[src/rtl/vga_pkg.sv]
// Shared definitions for the VGA tile scanout block.
//   - Default 640x480@60 timing and the frame totals / sync windows derived from it.
//   - vga_ctl_t: per-pixel control bits carried down the scanout pipeline so that
//     blanking, syncs and the tile border flag stay aligned with the RAM read data.
package vga_pkg;

  localparam int unsigned DEF_H_ACTIVE = 640;
  localparam int unsigned DEF_H_FP     = 16;
  localparam int unsigned DEF_H_SYNC   = 96;
  localparam int unsigned DEF_H_BP     = 48;
  localparam int unsigned DEF_V_ACTIVE = 480;
  localparam int unsigned DEF_V_FP     = 10;
  localparam int unsigned DEF_V_SYNC   = 2;
  localparam int unsigned DEF_V_BP     = 33;
  localparam int unsigned DEF_TILE_W   = 160;
  localparam int unsigned DEF_TILE_H   = 120;
  localparam int unsigned DEF_GRID_W   = 4;
  localparam int unsigned DEF_RD_LAT   = 2;

  localparam int unsigned H_TOTAL  = DEF_H_ACTIVE + DEF_H_FP + DEF_H_SYNC + DEF_H_BP;
  localparam int unsigned V_TOTAL  = DEF_V_ACTIVE + DEF_V_FP + DEF_V_SYNC + DEF_V_BP;
  localparam int unsigned HS_START = DEF_H_ACTIVE + DEF_H_FP;
  localparam int unsigned HS_END   = HS_START + DEF_H_SYNC;
  localparam int unsigned VS_START = DEF_V_ACTIVE + DEF_V_FP;
  localparam int unsigned VS_END   = VS_START + DEF_V_SYNC;

  // hs/vs are active-high here; the pins are inverted at the output register.
  typedef struct packed {
    logic active;
    logic hs;
    logic vs;
    logic border;
  } vga_ctl_t;

endpackage

[src/rtl/vga_tile_scanout_if.sv]
// VIDEORAM read port as seen by the scanout block.
//   RAM_RADDR : 4-bit tile address, driven by the scanout (master)
//   RAM_RDATA : 8-bit tile word, returned by the RAM (slave) a fixed latency later
interface vga_tile_scanout_if;

  logic [3:0] RAM_RADDR;
  logic [7:0] RAM_RDATA;

  modport master (
    output RAM_RADDR,
    input  RAM_RDATA
  );

  modport slave (
    input  RAM_RADDR,
    output RAM_RDATA
  );

endinterface

[src/rtl/vga_delay_line.sv]
// Fixed-depth shift register used to keep per-pixel control bits aligned with the
// RAM read latency.
//   clk_i  : clock
//   rst_ni : synchronous active-low reset, clears every stage to 0
//   d_i    : input word
//   q_o    : d_i delayed by DEPTH cycles
module vga_delay_line #(
  parameter int unsigned DEPTH = 1,
  parameter int unsigned WIDTH = 1
) (
  input  logic             clk_i,
  input  logic             rst_ni,
  input  logic [WIDTH-1:0] d_i,
  output logic [WIDTH-1:0] q_o
);

  logic [WIDTH-1:0] stage_q [DEPTH];

  always_ff @(posedge clk_i) begin
    if (!rst_ni) begin
      for (int i = 0; i < int'(DEPTH); i++) begin
        stage_q[i] <= '0;
      end
    end else begin
      stage_q[0] <= d_i;
      for (int i = 1; i < int'(DEPTH); i++) begin
        stage_q[i] <= stage_q[i-1];
      end
    end
  end

  assign q_o = stage_q[DEPTH-1];

endmodule

[src/rtl/vga_tile_scanout.sv]
// VGA tile scanout: generates VGA timing, maps each visible pixel to one of 16 screen
// tiles, reads the tile word from VIDEORAM and drives 1-bit RGB plus syncs.
//   CLK_VGA     : pixel clock
//   RST_N       : synchronous active-low reset
//   ram         : VIDEORAM read port (RAM_RADDR out, RAM_RDATA in, RD_LAT cycles apart)
//   VGA_R/G/B   : registered pixel colour, 0 outside the visible area
//   VGA_HSYNC   : horizontal sync, active low
//   VGA_VSYNC   : vertical sync, active low
//   FRAME_START : one-cycle pulse while the counters sit at (0,0)
//   VBLANK      : high while the line counter is in vertical blanking (not delayed)
// Counters to pins take RD_LAT+2 cycles: address register, RAM latency, output register.
module vga_tile_scanout
  import vga_pkg::*;
#(
  parameter int unsigned H_ACTIVE = DEF_H_ACTIVE,
  parameter int unsigned H_FP     = DEF_H_FP,
  parameter int unsigned H_SYNC   = DEF_H_SYNC,
  parameter int unsigned H_BP     = DEF_H_BP,
  parameter int unsigned V_ACTIVE = DEF_V_ACTIVE,
  parameter int unsigned V_FP     = DEF_V_FP,
  parameter int unsigned V_SYNC   = DEF_V_SYNC,
  parameter int unsigned V_BP     = DEF_V_BP,
  parameter int unsigned TILE_W   = DEF_TILE_W,
  parameter int unsigned TILE_H   = DEF_TILE_H,
  parameter int unsigned GRID_W   = DEF_GRID_W,
  parameter int unsigned RD_LAT   = DEF_RD_LAT
) (
  input  logic               CLK_VGA,
  input  logic               RST_N,
  vga_tile_scanout_if.master ram,
  output logic               VGA_R,
  output logic               VGA_G,
  output logic               VGA_B,
  output logic               VGA_HSYNC,
  output logic               VGA_VSYNC,
  output logic               FRAME_START,
  output logic               VBLANK
);

  localparam int unsigned HTotal  = H_ACTIVE + H_FP + H_SYNC + H_BP;
  localparam int unsigned VTotal  = V_ACTIVE + V_FP + V_SYNC + V_BP;
  localparam int unsigned HsStart = H_ACTIVE + H_FP;
  localparam int unsigned HsEnd   = HsStart + H_SYNC;
  localparam int unsigned VsStart = V_ACTIVE + V_FP;
  localparam int unsigned VsEnd   = VsStart + V_SYNC;
  localparam int unsigned HW      = $clog2(HTotal);
  localparam int unsigned VW      = $clog2(VTotal);
  localparam int unsigned TXW     = $clog2(TILE_W);
  localparam int unsigned TYW     = $clog2(TILE_H);
  // Address register plus RAM latency; the output register adds the final stage.
  localparam int unsigned CtlDepth = RD_LAT + 1;

  // Low for the first edge out of reset so the counters restart at (0,0) on that edge.
  logic           run_q;
  logic [HW-1:0]  h_cnt_q, h_cnt_d;
  logic [VW-1:0]  v_cnt_q, v_cnt_d;
  logic [TXW-1:0] tx_cnt_q, tx_cnt_d;
  logic [TYW-1:0] ty_cnt_q, ty_cnt_d;
  logic [1:0]     tile_col_q, tile_col_d;
  logic [1:0]     tile_row_q, tile_row_d;
  logic           h_wrap, v_wrap;

  logic           frame_start_q, vblank_q;
  logic [3:0]     raddr_q;
  logic [2:0]     rgb_q, rgb_d;
  logic           hsync_q, vsync_q;

  vga_ctl_t       ctl0, ctl_dly;
  logic [3:0]     unused_rdata_hi;

  // ---------------------------------------------------------------------------
  // Counters and tile tracking
  // ---------------------------------------------------------------------------
  always_comb begin
    h_cnt_d    = h_cnt_q;
    v_cnt_d    = v_cnt_q;
    tx_cnt_d   = tx_cnt_q;
    ty_cnt_d   = ty_cnt_q;
    tile_col_d = tile_col_q;
    tile_row_d = tile_row_q;
    h_wrap     = (h_cnt_q == HW'(HTotal - 1));
    v_wrap     = (v_cnt_q == VW'(VTotal - 1));

    if (run_q) begin
      if (h_wrap) begin
        h_cnt_d    = '0;
        tx_cnt_d   = '0;
        tile_col_d = '0;
        if (v_wrap) begin
          v_cnt_d    = '0;
          ty_cnt_d   = '0;
          tile_row_d = '0;
        end else begin
          v_cnt_d = v_cnt_q + 1'b1;
          // Only step within the visible lines so ty/row never run past the last tile.
          if (v_cnt_q < VW'(V_ACTIVE - 1)) begin
            if (ty_cnt_q == TYW'(TILE_H - 1)) begin
              ty_cnt_d   = '0;
              tile_row_d = tile_row_q + 1'b1;
            end else begin
              ty_cnt_d = ty_cnt_q + 1'b1;
            end
          end
        end
      end else begin
        h_cnt_d = h_cnt_q + 1'b1;
        if (h_cnt_q < HW'(H_ACTIVE - 1)) begin
          if (tx_cnt_q == TXW'(TILE_W - 1)) begin
            tx_cnt_d   = '0;
            tile_col_d = (tile_col_q == 2'(GRID_W - 1)) ? '0 : tile_col_q + 1'b1;
          end else begin
            tx_cnt_d = tx_cnt_q + 1'b1;
          end
        end
      end
    end
  end

  always_ff @(posedge CLK_VGA) begin
    if (!RST_N) begin
      run_q         <= 1'b0;
      h_cnt_q       <= '0;
      v_cnt_q       <= '0;
      tx_cnt_q      <= '0;
      ty_cnt_q      <= '0;
      tile_col_q    <= '0;
      tile_row_q    <= '0;
      frame_start_q <= 1'b0;
      vblank_q      <= 1'b0;
    end else begin
      run_q         <= 1'b1;
      h_cnt_q       <= h_cnt_d;
      v_cnt_q       <= v_cnt_d;
      tx_cnt_q      <= tx_cnt_d;
      ty_cnt_q      <= ty_cnt_d;
      tile_col_q    <= tile_col_d;
      tile_row_q    <= tile_row_d;
      // Registered from next-state so both flags line up with the counter values.
      frame_start_q <= (h_cnt_d == '0) && (v_cnt_d == '0);
      vblank_q      <= (v_cnt_d >= VW'(V_ACTIVE));
    end
  end

  // ---------------------------------------------------------------------------
  // Stage 0: decode the counter position
  // ---------------------------------------------------------------------------
  always_comb begin
    ctl0 = '0;
    // The restart cycle carries no pixel, keeping the first RD_LAT+2 outputs blank.
    if (run_q) begin
      ctl0.active = (h_cnt_q < HW'(H_ACTIVE)) && (v_cnt_q < VW'(V_ACTIVE));
      ctl0.hs     = (h_cnt_q >= HW'(HsStart)) && (h_cnt_q < HW'(HsEnd));
      ctl0.vs     = (v_cnt_q >= VW'(VsStart)) && (v_cnt_q < VW'(VsEnd));
      ctl0.border = (tx_cnt_q == '0) || (tx_cnt_q == TXW'(TILE_W - 1)) ||
                    (ty_cnt_q == '0) || (ty_cnt_q == TYW'(TILE_H - 1));
    end
  end

  vga_delay_line #(
    .DEPTH (CtlDepth),
    .WIDTH ($bits(vga_ctl_t))
  ) u_ctl_delay (
    .clk_i  (CLK_VGA),
    .rst_ni (RST_N),
    .d_i    (ctl0),
    .q_o    (ctl_dly)
  );

  // ---------------------------------------------------------------------------
  // Colour: tile word bits [2:0] are {B,G,R}; bit 3 inverts the colour on tile edges
  // ---------------------------------------------------------------------------
  always_comb begin
    rgb_d = '0;
    if (ctl_dly.active) begin
      rgb_d = ram.RAM_RDATA[2:0] ^ {3{ram.RAM_RDATA[3] & ctl_dly.border}};
    end
  end

  assign unused_rdata_hi = ram.RAM_RDATA[7:4];

  // Stage 1 address register and the pin register.
  always_ff @(posedge CLK_VGA) begin
    if (!RST_N) begin
      raddr_q <= '0;
      rgb_q   <= '0;
      hsync_q <= 1'b1;
      vsync_q <= 1'b1;
    end else begin
      // Outside the visible area the address holds its last value.
      if (ctl0.active) begin
        raddr_q <= {tile_row_q, tile_col_q};
      end
      rgb_q   <= rgb_d;
      hsync_q <= ~ctl_dly.hs;
      vsync_q <= ~ctl_dly.vs;
    end
  end

  assign ram.RAM_RADDR = raddr_q;
  assign VGA_R         = rgb_q[0];
  assign VGA_G         = rgb_q[1];
  assign VGA_B         = rgb_q[2];
  assign VGA_HSYNC     = hsync_q;
  assign VGA_VSYNC     = vsync_q;
  assign FRAME_START   = frame_start_q;
  assign VBLANK        = vblank_q;

endmodule

[src/flat_wrapper.sv]
// flat-port wrapper written by rule: the top's interface ports become plain ports
module vga_tile_scanout_flat import vga_pkg::*;
#(
  parameter int unsigned H_ACTIVE = DEF_H_ACTIVE,
  parameter int unsigned H_FP     = DEF_H_FP,
  parameter int unsigned H_SYNC   = DEF_H_SYNC,
  parameter int unsigned H_BP     = DEF_H_BP,
  parameter int unsigned V_ACTIVE = DEF_V_ACTIVE,
  parameter int unsigned V_FP     = DEF_V_FP,
  parameter int unsigned V_SYNC   = DEF_V_SYNC,
  parameter int unsigned V_BP     = DEF_V_BP,
  parameter int unsigned TILE_W   = DEF_TILE_W,
  parameter int unsigned TILE_H   = DEF_TILE_H,
  parameter int unsigned GRID_W   = DEF_GRID_W,
  parameter int unsigned RD_LAT   = DEF_RD_LAT
)
  (CLK_VGA, RST_N, VGA_R, VGA_G, VGA_B, VGA_HSYNC, VGA_VSYNC, FRAME_START, VBLANK, ram_RAM_RADDR, ram_RAM_RDATA);
  vga_tile_scanout_if ram_i ();
  input  logic CLK_VGA;
  input  logic RST_N;
  output logic VGA_R;
  output logic VGA_G;
  output logic VGA_B;
  output logic VGA_HSYNC;
  output logic VGA_VSYNC;
  output logic FRAME_START;
  output logic VBLANK;
  output wire logic [$bits(ram_i.RAM_RADDR)-1:0] ram_RAM_RADDR;
  input wire logic [$bits(ram_i.RAM_RDATA)-1:0] ram_RAM_RDATA;
  assign ram_RAM_RADDR = ram_i.RAM_RADDR;
  assign ram_i.RAM_RDATA = ram_RAM_RDATA;
  vga_tile_scanout #(.H_ACTIVE(H_ACTIVE), .H_FP(H_FP), .H_SYNC(H_SYNC), .H_BP(H_BP), .V_ACTIVE(V_ACTIVE), .V_FP(V_FP), .V_SYNC(V_SYNC), .V_BP(V_BP), .TILE_W(TILE_W), .TILE_H(TILE_H), .GRID_W(GRID_W), .RD_LAT(RD_LAT)) u_core (.CLK_VGA(CLK_VGA), .RST_N(RST_N), .ram(ram_i), .VGA_R(VGA_R), .VGA_G(VGA_G), .VGA_B(VGA_B), .VGA_HSYNC(VGA_HSYNC), .VGA_VSYNC(VGA_VSYNC), .FRAME_START(FRAME_START), .VBLANK(VBLANK));
endmodule
[config.mk]
export PLATFORM = ihp-sg13g2
export DESIGN_NAME = vga_tile_scanout_flat
export DESIGN_NICKNAME = d
export VERILOG_FILES = /design/src/rtl/vga_pkg.sv /design/src/rtl/vga_tile_scanout_if.sv /design/src/rtl/vga_delay_line.sv /design/src/rtl/vga_tile_scanout.sv /design/src/flat_wrapper.sv
export SDC_FILE = /design/constraint.sdc
export NUM_CORES = 1
export LEC_CHECK = 0
export BUFFER_PORTS_ARGS = -buffer_cell sg13g2_buf_2
export CAP_MARGIN = 20
export CORE_MARGIN = 20
export CORE_UTILIZATION = 60
export CTS_CLUSTER_DIAMETER = 50
export DETAILED_ROUTE_END_ITERATION = 8
export PLACE_DENSITY = 0.94
export SETUP_SLACK_MARGIN = 0.02
export SYNTH_ARGS = -nofsm -noshare
export SYNTH_HDL_FRONTEND = slang
export SYNTH_HIERARCHICAL = 1
export SYNTH_SLANG_ARGS = --single-unit
[constraint.sdc]
create_clock -name CLK_VGA -period 3.77 [get_ports CLK_VGA]
set_input_delay 0.754 -clock CLK_VGA [delete_from_list [all_inputs] [get_ports CLK_VGA]]
set_output_delay 0.754 -clock CLK_VGA [all_outputs]
set_load 0.02 [all_outputs]
* Word level (Yosys, flattened, before mapping)
Memory sizes are Yosys's and may differ from the RTL's.
Cells that the tools add are included.
** Operators by class
- Multiplexer cells :: 24
- Reductions and logical operators :: 20
- Equality and inequality tests :: 5
- Bitwise logic cells :: 7
- Add/sub/neg operators :: 6
- Magnitude comparators :: 9
** Operators by type and width (number)
- 10-bit 2-to-1 mux :: 5
- 10-bit less-than comparator (second input constant) :: 3
- 10-bit by 9-bit less-than comparator with 1-bit output (second input constant) :: 3
- 8-bit 2-to-1 mux :: 3
- 7-bit 2-to-1 mux :: 3
- 10-bit by 1-bit adder with 10-bit output (second input constant) :: 2
- 10-bit == test (second input constant) :: 2
- 10-bit by 9-bit >= comparator with 1-bit output (second input constant) :: 2
- 10-bit zero test :: 2
- 4-bit 2-to-1 mux :: 4
- 2-bit 2-to-1 mux :: 7
- 10-bit >= comparator (second input constant) :: 1
- 8-bit by 1-bit adder with 8-bit output (second input constant) :: 1
- 8-bit == test (second input constant) :: 1
- 8-bit zero test :: 1
- 2-bit nonzero test :: 4
- 7-bit by 1-bit adder with 7-bit output (second input constant) :: 1
- 7-bit == test (second input constant) :: 1
- 7-bit zero test :: 1
- 3-bit AND reduction :: 2
- 2-bit by 1-bit adder with 2-bit output (second input constant) :: 2
- 1-bit logical AND :: 4
- 2-bit AND reduction :: 2
- 4-bit AND reduction :: 1
- other kinds (7) :: 13
** Word-level totals
- Memories kept :: 1
- Bits in writable memories :: 12
- Register bits after elaboration :: 51
- Logic and storage cells :: 85
- Output and inout port bits :: 11
** Memories
- u_core.u_ctl_delay.stage_q :: depth 3, bits a word 4, rd ports 3, clocked after Yosys merged registers in 0, wr ports 3, RTL line vga_delay_line.sv:17 : logic [WIDTH-1:0] stage_q [DEPTH];

* Logic depth before layout (Yosys ltp)
Gate-level depths: netlist of run 1.
- Depth after elaboration :: 6
- Gate-level depth with buffers :: 8

* Hierarchy
Netlist of run 1, hierarchy kept.
** Modules (own cells, without submodules)
- vga_tile_scanout :: seq. area each 2498.4 um^2, area an instance 5227.1 um^2, cells each 322, times used 1
- vga_delay_line :: seq. area each 587.9 um^2, area an instance 756.6 um^2, cells each 30, times used 1

* Least setup slack after synthesis of run 1
Ideal clock, no wire load.
- Path kind :: input port to flip-flop
- From :: input port RST_N
- To :: register u_core.frame_start_q, in the netlist u_core/FRAME_START
- Cell stages on the path :: 5
- Arrival time :: 1162 ps
- Buffers on the path :: 0
- Data required time :: 3650 ps
- Path slack :: 2488 ps
- Library setup time :: 120 ps
- Cells stage by stage :: inv_1 > a21oi_1 > o21ai_1 > nor4_1 > and4_1
** RTL lines
- start: declaration :: RTL line flat_wrapper.sv:20 : input logic RST_N;
- end signal: assignment :: RTL line vga_tile_scanout.sv:139 : frame_start_q <= (h_cnt_d == '0) && (v_cnt_d == '0);
- end: declaration :: RTL line vga_tile_scanout.sv:63 : logic frame_start_q, vblank_q;

* Worst setup path after layout of run 1
- From :: register u_core.h_cnt_q[4]
- To :: register u_core.ty_cnt_q[5]
** Between the ends
- Word-level cells in the longest chain between the ends :: 2
** Ends and longest elaborated chain
- start: declaration :: RTL line vga_tile_scanout.sv:55 : logic [HW-1:0] h_cnt_q, h_cnt_d;
- start signal: assignment :: RTL line vga_tile_scanout.sv:132 : h_cnt_q <= h_cnt_d;
- 10-bit == test :: RTL line vga_tile_scanout.sv:81 : h_wrap = (h_cnt_q == HW'(HTotal - 1));
- 3-bit AND reduction (no line)
- end signal: assignment :: RTL line vga_tile_scanout.sv:135 : ty_cnt_q <= ty_cnt_d;
- end: declaration :: RTL line vga_tile_scanout.sv:58 : logic [TYW-1:0] ty_cnt_q, ty_cnt_d;
No other way between the ends.
A chain may end at the register's enable or synchronous reset.

==> reports/metrics.yaml, run 1 <==
io_buffer_count: 16
antenna_cells: 0
die_y_um: 140
ff2ff_setup_slack_ps: 2110
nNetsFinal: 457
ir_drop_uv: 2040
wire_per_inst_um: 21.4
fin_crit_ps: 1660
cap_violations: 0
arrival_ps: 1860
clock_path_buffers: 2
critical_path_class: "reg2reg"
hold_violations: 0
ys_top_cells_by_area: "dfrbpq_1 52%, nor2_1 4.9%, and2_1 3.5%"
drt_wl_total_um: 9570
yosysTopAreaCellShare_pct: 51.6
max_freq_ghz: 0.601
yosys.area.top_type: "dfrbpq_1"
hold_class: "reg2reg"
r2r-start: "u_core/h_cnt_q[4]$_SDFF_PN0_"
worst_pin_slew_ps: 319
route.detailed.drc: 0
finClkSkew_ps: 2.87
cts_tree: "built"
cts.sinks: 63
postRouteAntennaNets: 0
grt_max_degree: 17
cp.required_ps: 3960
slowest_delay_ps: 260
status: "finished, violations left"
grt_overflow: 0
cts.repair.resized: 0
critPathTopFamily: "simple AND/OR/NAND/NOR gates"
pre_cts_slack_ps: 2120
syn_area_um2: 5980
synth_area_per_cell_um2: 17.0
final_cell_mix: "63 x dfrbpq_1, 63 x tiehi, 40 x nor2_1, 23 x and2_1, 22 x nand3_1"
cp-end-kind: "register"
seq_area_frac_synth_pct: 51.6
drtPass1Iterations: 4
grt.total_usage_pct: 6.91
dieWidth_um: 140
yosysWarnings: 6
start_kind: "register"
finalPower_mw: 1.45
drt_iter0_drc: 212
die_area_um2: 19600
h-tree-depth: 4
crit_end: "u_core/ty_cnt_q[5]$_SDFFE_PN0P_"
setup_slack_ps: 2110
power_density_nw_per_um2: 210
area_delta_synth_final_pct: 15.1
cts_made_buffers: 17
hpwl_um: 7300
grt_pass1_wl_um: 15200
drive_gt1_share_pct: 9.87
place_congestion: 0.476
crit_path_top_delay_cell: "dfrbpq_1"
via_per_inst: 5.94
synth-seq-cells: 63
clkSlewWorstSetupHoldPaths_ps: 30
cp_max_fo: 8
synth_cell_type_count: 34
initial_core_util_pct: 63.7
p_leak_nw: 191
finalSetupViolations: 0
cp_common_cell: "buf_1"
insertion_delay_ps: 320
timing.hold.worst_path_depth: 1
startpoint: "u_core/h_cnt_q[4]$_SDFF_PN0_"
fill_cells: 421
grt_pass1_vias: 2572
grt_setup_unrepaired: "no"
rr_worst_depth: 8
crit_buf_inv: 2
cts_root_buffer: "buf_4"
taps: 0
slew_violations: 0
path_cells: "nor2b_2 -> nand3_1 -> nor2_2 -> buf_1 -> a22oi_1 -> buf_1 -> or3_1 -> a21oi_1"
num_io_pins: 21
violations: "max-fanout violations"
antenna_found_initial: 0
slew-limit-headroom_pct: 87.3
syn_inst: 352
drv_fanout: 1
worst-path-stages: 8
ctsHoldBuffers: 0
rows: 25
fin_tns_setup_ps: 0
period_share_pct: 44.2
ys.flop_type: "dfrbpq_1"
cts_setup_buffers: 0
reg2reg_to: "u_core/ty_cnt_q[5]$_SDFFE_PN0P_"
design.core.area_um2: 9390
vias: 2651
logic make-up after synthesis:
group	count (synthesis)	share of synthesized area, %
buf+inv	24	3.82
xor+xnor	26	6.31
mux	6	1.82
simple gates	183	28.7
other cells	2	0.243
flops	63	51.6
compound gates	48	7.58
worst register-to-register path, stage by stage, from the launching register on:
cell      delay (ps)
dfrbpq_1         260
nor2b_2          170
nand3_1          210
nor2_2           200
buf_1            160
a22oi_1          110
buf_1            180
or3_1            170
a21oi_1           80
state kept, by name, indices dropped and copies added, names as in the netlist, 2 cells and up:
signal and cells:
u_core/rgb_q 3, u_core/u_ctl_delay/stage_q 12, u_core/tx_cnt_q 8, u_core/tile_row_q 2, u_core/h_cnt_q 10, u_core/tile_col_q 2, u_core/v_cnt_q 10, u_core/ram.RAM_RADDR 4
u_core/ty_cnt_q 7
how the worst min path moves through the flow:
stage,from,end
floorplan,u_core/u_ctl_delay/stage_q[0][6]$_SDFF_PN0_,u_core/u_ctl_delay/stage_q[0][10]$_SDFF_PN0_
global placement,u_core/u_ctl_delay/stage_q[0][10]$_SDFF_PN0_,u_core/VGA_HSYNC$_SDFF_PN1_
detailed placement,u_core/u_ctl_delay/stage_q[0][9]$_SDFF_PN0_,u_core/VGA_VSYNC$_SDFF_PN1_
CTS,u_core/u_ctl_delay/stage_q[0][6]$_SDFF_PN0_,u_core/u_ctl_delay/stage_q[0][10]$_SDFF_PN0_
global route,u_core/u_ctl_delay/stage_q[0][6]$_SDFF_PN0_,u_core/u_ctl_delay/stage_q[0][10]$_SDFF_PN0_
finish,u_core/u_ctl_delay/stage_q[0][9]$_SDFF_PN0_,u_core/VGA_VSYNC$_SDFF_PN1_
cell type report:
type / instances / area, um^2 / area share [%]
Sequential cell: 63 / 3090 / 44.8
Multi-Input combinational cell: 263 / 2650 / 38.5
Tie cell: 63 / 457 / 6.64
Clock buffer: 17 / 392 / 5.69
Timing Repair Buffer: 29 / 240 / 3.48
Inverter: 10 / 54.4 / 0.790
Clock inverter: 1 / 5.44 / 0.0790
routing by layer:
metal	GRT usage (%)	routed length, um
Metal4	0.310	566
Metal3	9.77	3710
Metal2	18.7	5280
Metal5	0	13
synthesized netlist by cell type (6+ instances only):
cell type and instances:
xor2_1 14, dfrbpq_1 63, nand3_1 22, nor3_1 12, and2_1 23, xnor2_1 12
inv_1 10, o21ai_1 21, or3_1 6, a21oi_1 20, buf_1 9, nand4_1 15
mux2_1 6, nor4_1 7, nor2_1 40, nand2b_1 6, nand2_1 21
through the flow:
step           hold slack (ps)  area (um^2)  util [%]  std cells
6_report                   258         6890      73.4        446
5_1_grt                    256         6890      73.4        446
4_1_cts                    254         6890      73.4        446
3_5_place_dp               245         6490      69.1        428
3_3_place_gp               228         6490      69.1        428
2_1_floorplan              244         6430         -        413
report_power, final:
part	total, mW	internal (mW)	switching (mW)
Combinational	0.0362	0.0120	0.0242
Sequential	0.916	0.911	0.00515
Clock	0.496	0.319	0.177
Power figures use the tool's default switching activity.
==> run 2, diff against run 1 <==
Clock period 3.77 ns to 1.7 ns, I/O delays scaled along.
==> reports/metrics.yaml, run 2 (synthesis gave the netlist of run 1 again) <==
status: "finished, violations left"  # unchanged
violations: "max-fanout violations"  # unchanged
fin_tns_setup_ps: 0  # unchanged
grt.total_usage_pct: 7.17  # was 6.91%
nNetsFinal: 459  # was 457
period_share_pct: 92.3  # was 44.2%
final_cell_mix: "63 x dfrbpq_1, 63 x tiehi, 40 x nor2_1, 23 x and2_1, 22 x nand3_1"  # unchanged
design.core.area_um2: 9390  # unchanged
postRouteAntennaNets: 0  # unchanged
cp.required_ps: 1890  # was 3960 ps
antenna_cells: 0  # unchanged
max_freq_ghz: 0.638  # was 0.601 GHz
worst_pin_slew_ps: 325  # was 319 ps
finalPower_mw: 3.21  # was 1.45 mW
wire_per_inst_um: 21.9  # was 21.4 um
dr_wl_metal3_um: 3780  # was 3710 um
route.detailed.drc: 0  # unchanged
io_buffer_count: 16  # unchanged
ctsHoldBuffers: 0  # unchanged
clkSlewWorstSetupHoldPaths_ps: 30  # about the same
initial_core_util_pct: 63.7  # unchanged
vias: 2725  # was 2651
h-tree-depth: 4  # unchanged
drive_gt1_share_pct: 10.0  # was 9.87%
clkPwrFrac_pct: 34.3  # about the same
wl_metal4_um: 786  # was 566 um
insertion_delay_ps: 330  # was 320 ps
routed.top_layer: "Metal4"  # was Metal5
critical_path_class: "reg2reg"  # unchanged
grt_pass1_wl_um: 15900  # was 15200 um
reg.largest.list: "u_core/u_ctl_delay/stage_q: 12 flops, u_core/h_cnt_q: 10 flops, u_core/v_cnt_q: 10 flops"  # unchanged
fin_cells: 448  # was 446
die_y_um: 140  # unchanged
cts_tree: "built"  # unchanged
die_area_um2: 19600  # unchanged
dieWidth_um: 140  # unchanged
drtPass1Iterations: 4  # unchanged
hold_violations: 0  # unchanged
cts.repair.resized: 0  # unchanged
arrival_ps: 1760  # was 1860 ps
hpwl_um: 7220  # was 7300 um
cts_root_buffer: "buf_4"  # unchanged
final_design_area_no_fill_um2: 6910  # was 6890 um^2
slew-limit-headroom_pct: 87.1  # was 87.3%
drv_fanout: 1  # unchanged
p_sw_share_pct: 14.3  # was 14.2%
antenna_found_initial: 0  # unchanged
power_frac_seq_pct: 63.2  # about the same
taps: 0  # unchanged
grt_max_degree: 17  # unchanged
via_per_inst: 6.08  # was 5.94
largest_reg_flops: 12  # unchanged
fin_crit_ps: 1570  # was 1660 ps
placedInstanceArea_um2: 6510  # was 6490 um^2
cts_made_buffers: 17  # unchanged
power_density_nw_per_um2: 465  # was 210 nW/um^2
cts.sinks: 63  # unchanged
placed_cells: 430  # was 428
start_kind: "register"  # unchanged
cp_max_fo: 8  # unchanged
wl_metal2_um: 5260  # was 5280 um
utilization_pct: 73.5  # was 73.4%
switching_power_mw: 0.459  # was 0.206 mW
p_leak_nw: 194  # was 191 nW
grt_overflow: 0  # unchanged
finClkSkew_ps: 5.35  # was 2.87 ps
combPwrFrac_pct: 2.5  # about the same
cap_violations: 0  # unchanged
cts_setup_buffers: 0  # unchanged
grt_pass1_vias: 2653  # was 2572
area_delta_synth_final_pct: 15.4  # was 15.1%
drt_wl_total_um: 9830  # was 9570 um
ir_drop_uv: 4010  # was 2040 uV
finalSetupViolations: 0  # unchanged
cp-end-kind: "register"  # unchanged
slew_violations: 0  # unchanged
drt_iter0_drc: 345  # was 212
num_io_pins: 21  # unchanged
internal_power_mw: 2.75  # was 1.24 mW
clock_path_buffers: 2  # unchanged
hold_class: "in2reg"  # was reg2reg
largest_register: "u_core/u_ctl_delay/stage_q"  # unchanged
place_congestion: 0.479  # was 0.476
rows: 25  # unchanged
grt_setup_unrepaired: "no"  # unchanged
[run 2: cell type report]
| cell class | count | area [um^2] |
|---|---|---|
| Sequential cell | 63 | 3090 |
| Timing Repair Buffer | 31 | 256 |
| Inverter | 10 | 54.4 |
| Tie cell | 63 | 457 |
| Clock inverter | 1 | 5.44 |
| Multi-Input combinational cell | 263 | 2650 |
| Clock buffer | 17 | 392 |
| Fill cell | 410 | 2480 |
[run 2: through the flow]
step,hold WS (ps),setup WS [ps]
final,220,132
after global routing,196,21.1
after CTS,207,142
after detailed placement,242,190
after global placement,229,268
after floorplan,244,437
[run 2: worst paths after layout]
path	slack, ps	to	cells after the start	from
worst max-delay path	130	u_core/ty_cnt_q[5]$_SDFFE_PN0P_	7	u_core/v_cnt_q[8]$_SDFF_PN0_
worst min-delay path	220	u_core/u_ctl_delay/stage_q[0][1]$_SDFF_PN0_	2	RST_N
worst max register to register	130	u_core/ty_cnt_q[5]$_SDFFE_PN0P_	7	u_core/v_cnt_q[8]$_SDFF_PN0_
worst min register to register	250	u_core/VGA_VSYNC$_SDFF_PN1_	1	u_core/u_ctl_delay/stage_q[0][9]$_SDFF_PN0_
[run 2: metal layers]
| metal | track usage (%) | vias to the layer above |
|---|---|---|
| Metal1 | - | 1401 |
| Metal2 | 19.6 | 1192 |
| Metal3 | 9.79 | 132 |
| Metal4 | 0.668 | 0 |
| Metal5 | 0 | - |
[run 2: critical path, cell delays in order (launching register included)]
cell and delay, ps:
dfrbpq_1 210, nor4_2 200, nand4_1 260, nor2_2 200, a22oi_1 140, buf_1 160
or3_1 170, a21oi_1 80
[run 2: power by group through the flow]
stage                     combinational [mW]  clock, mW  sequential, mW
final                                 0.0813       1.10            2.03
after global routing                  0.0920       1.18            2.03
after CTS                             0.0783       1.13            2.03
after detailed placement              0.0774          0            2.05
after global placement                0.0758          0            2.05
after floorplan                       0.0596          0            2.05
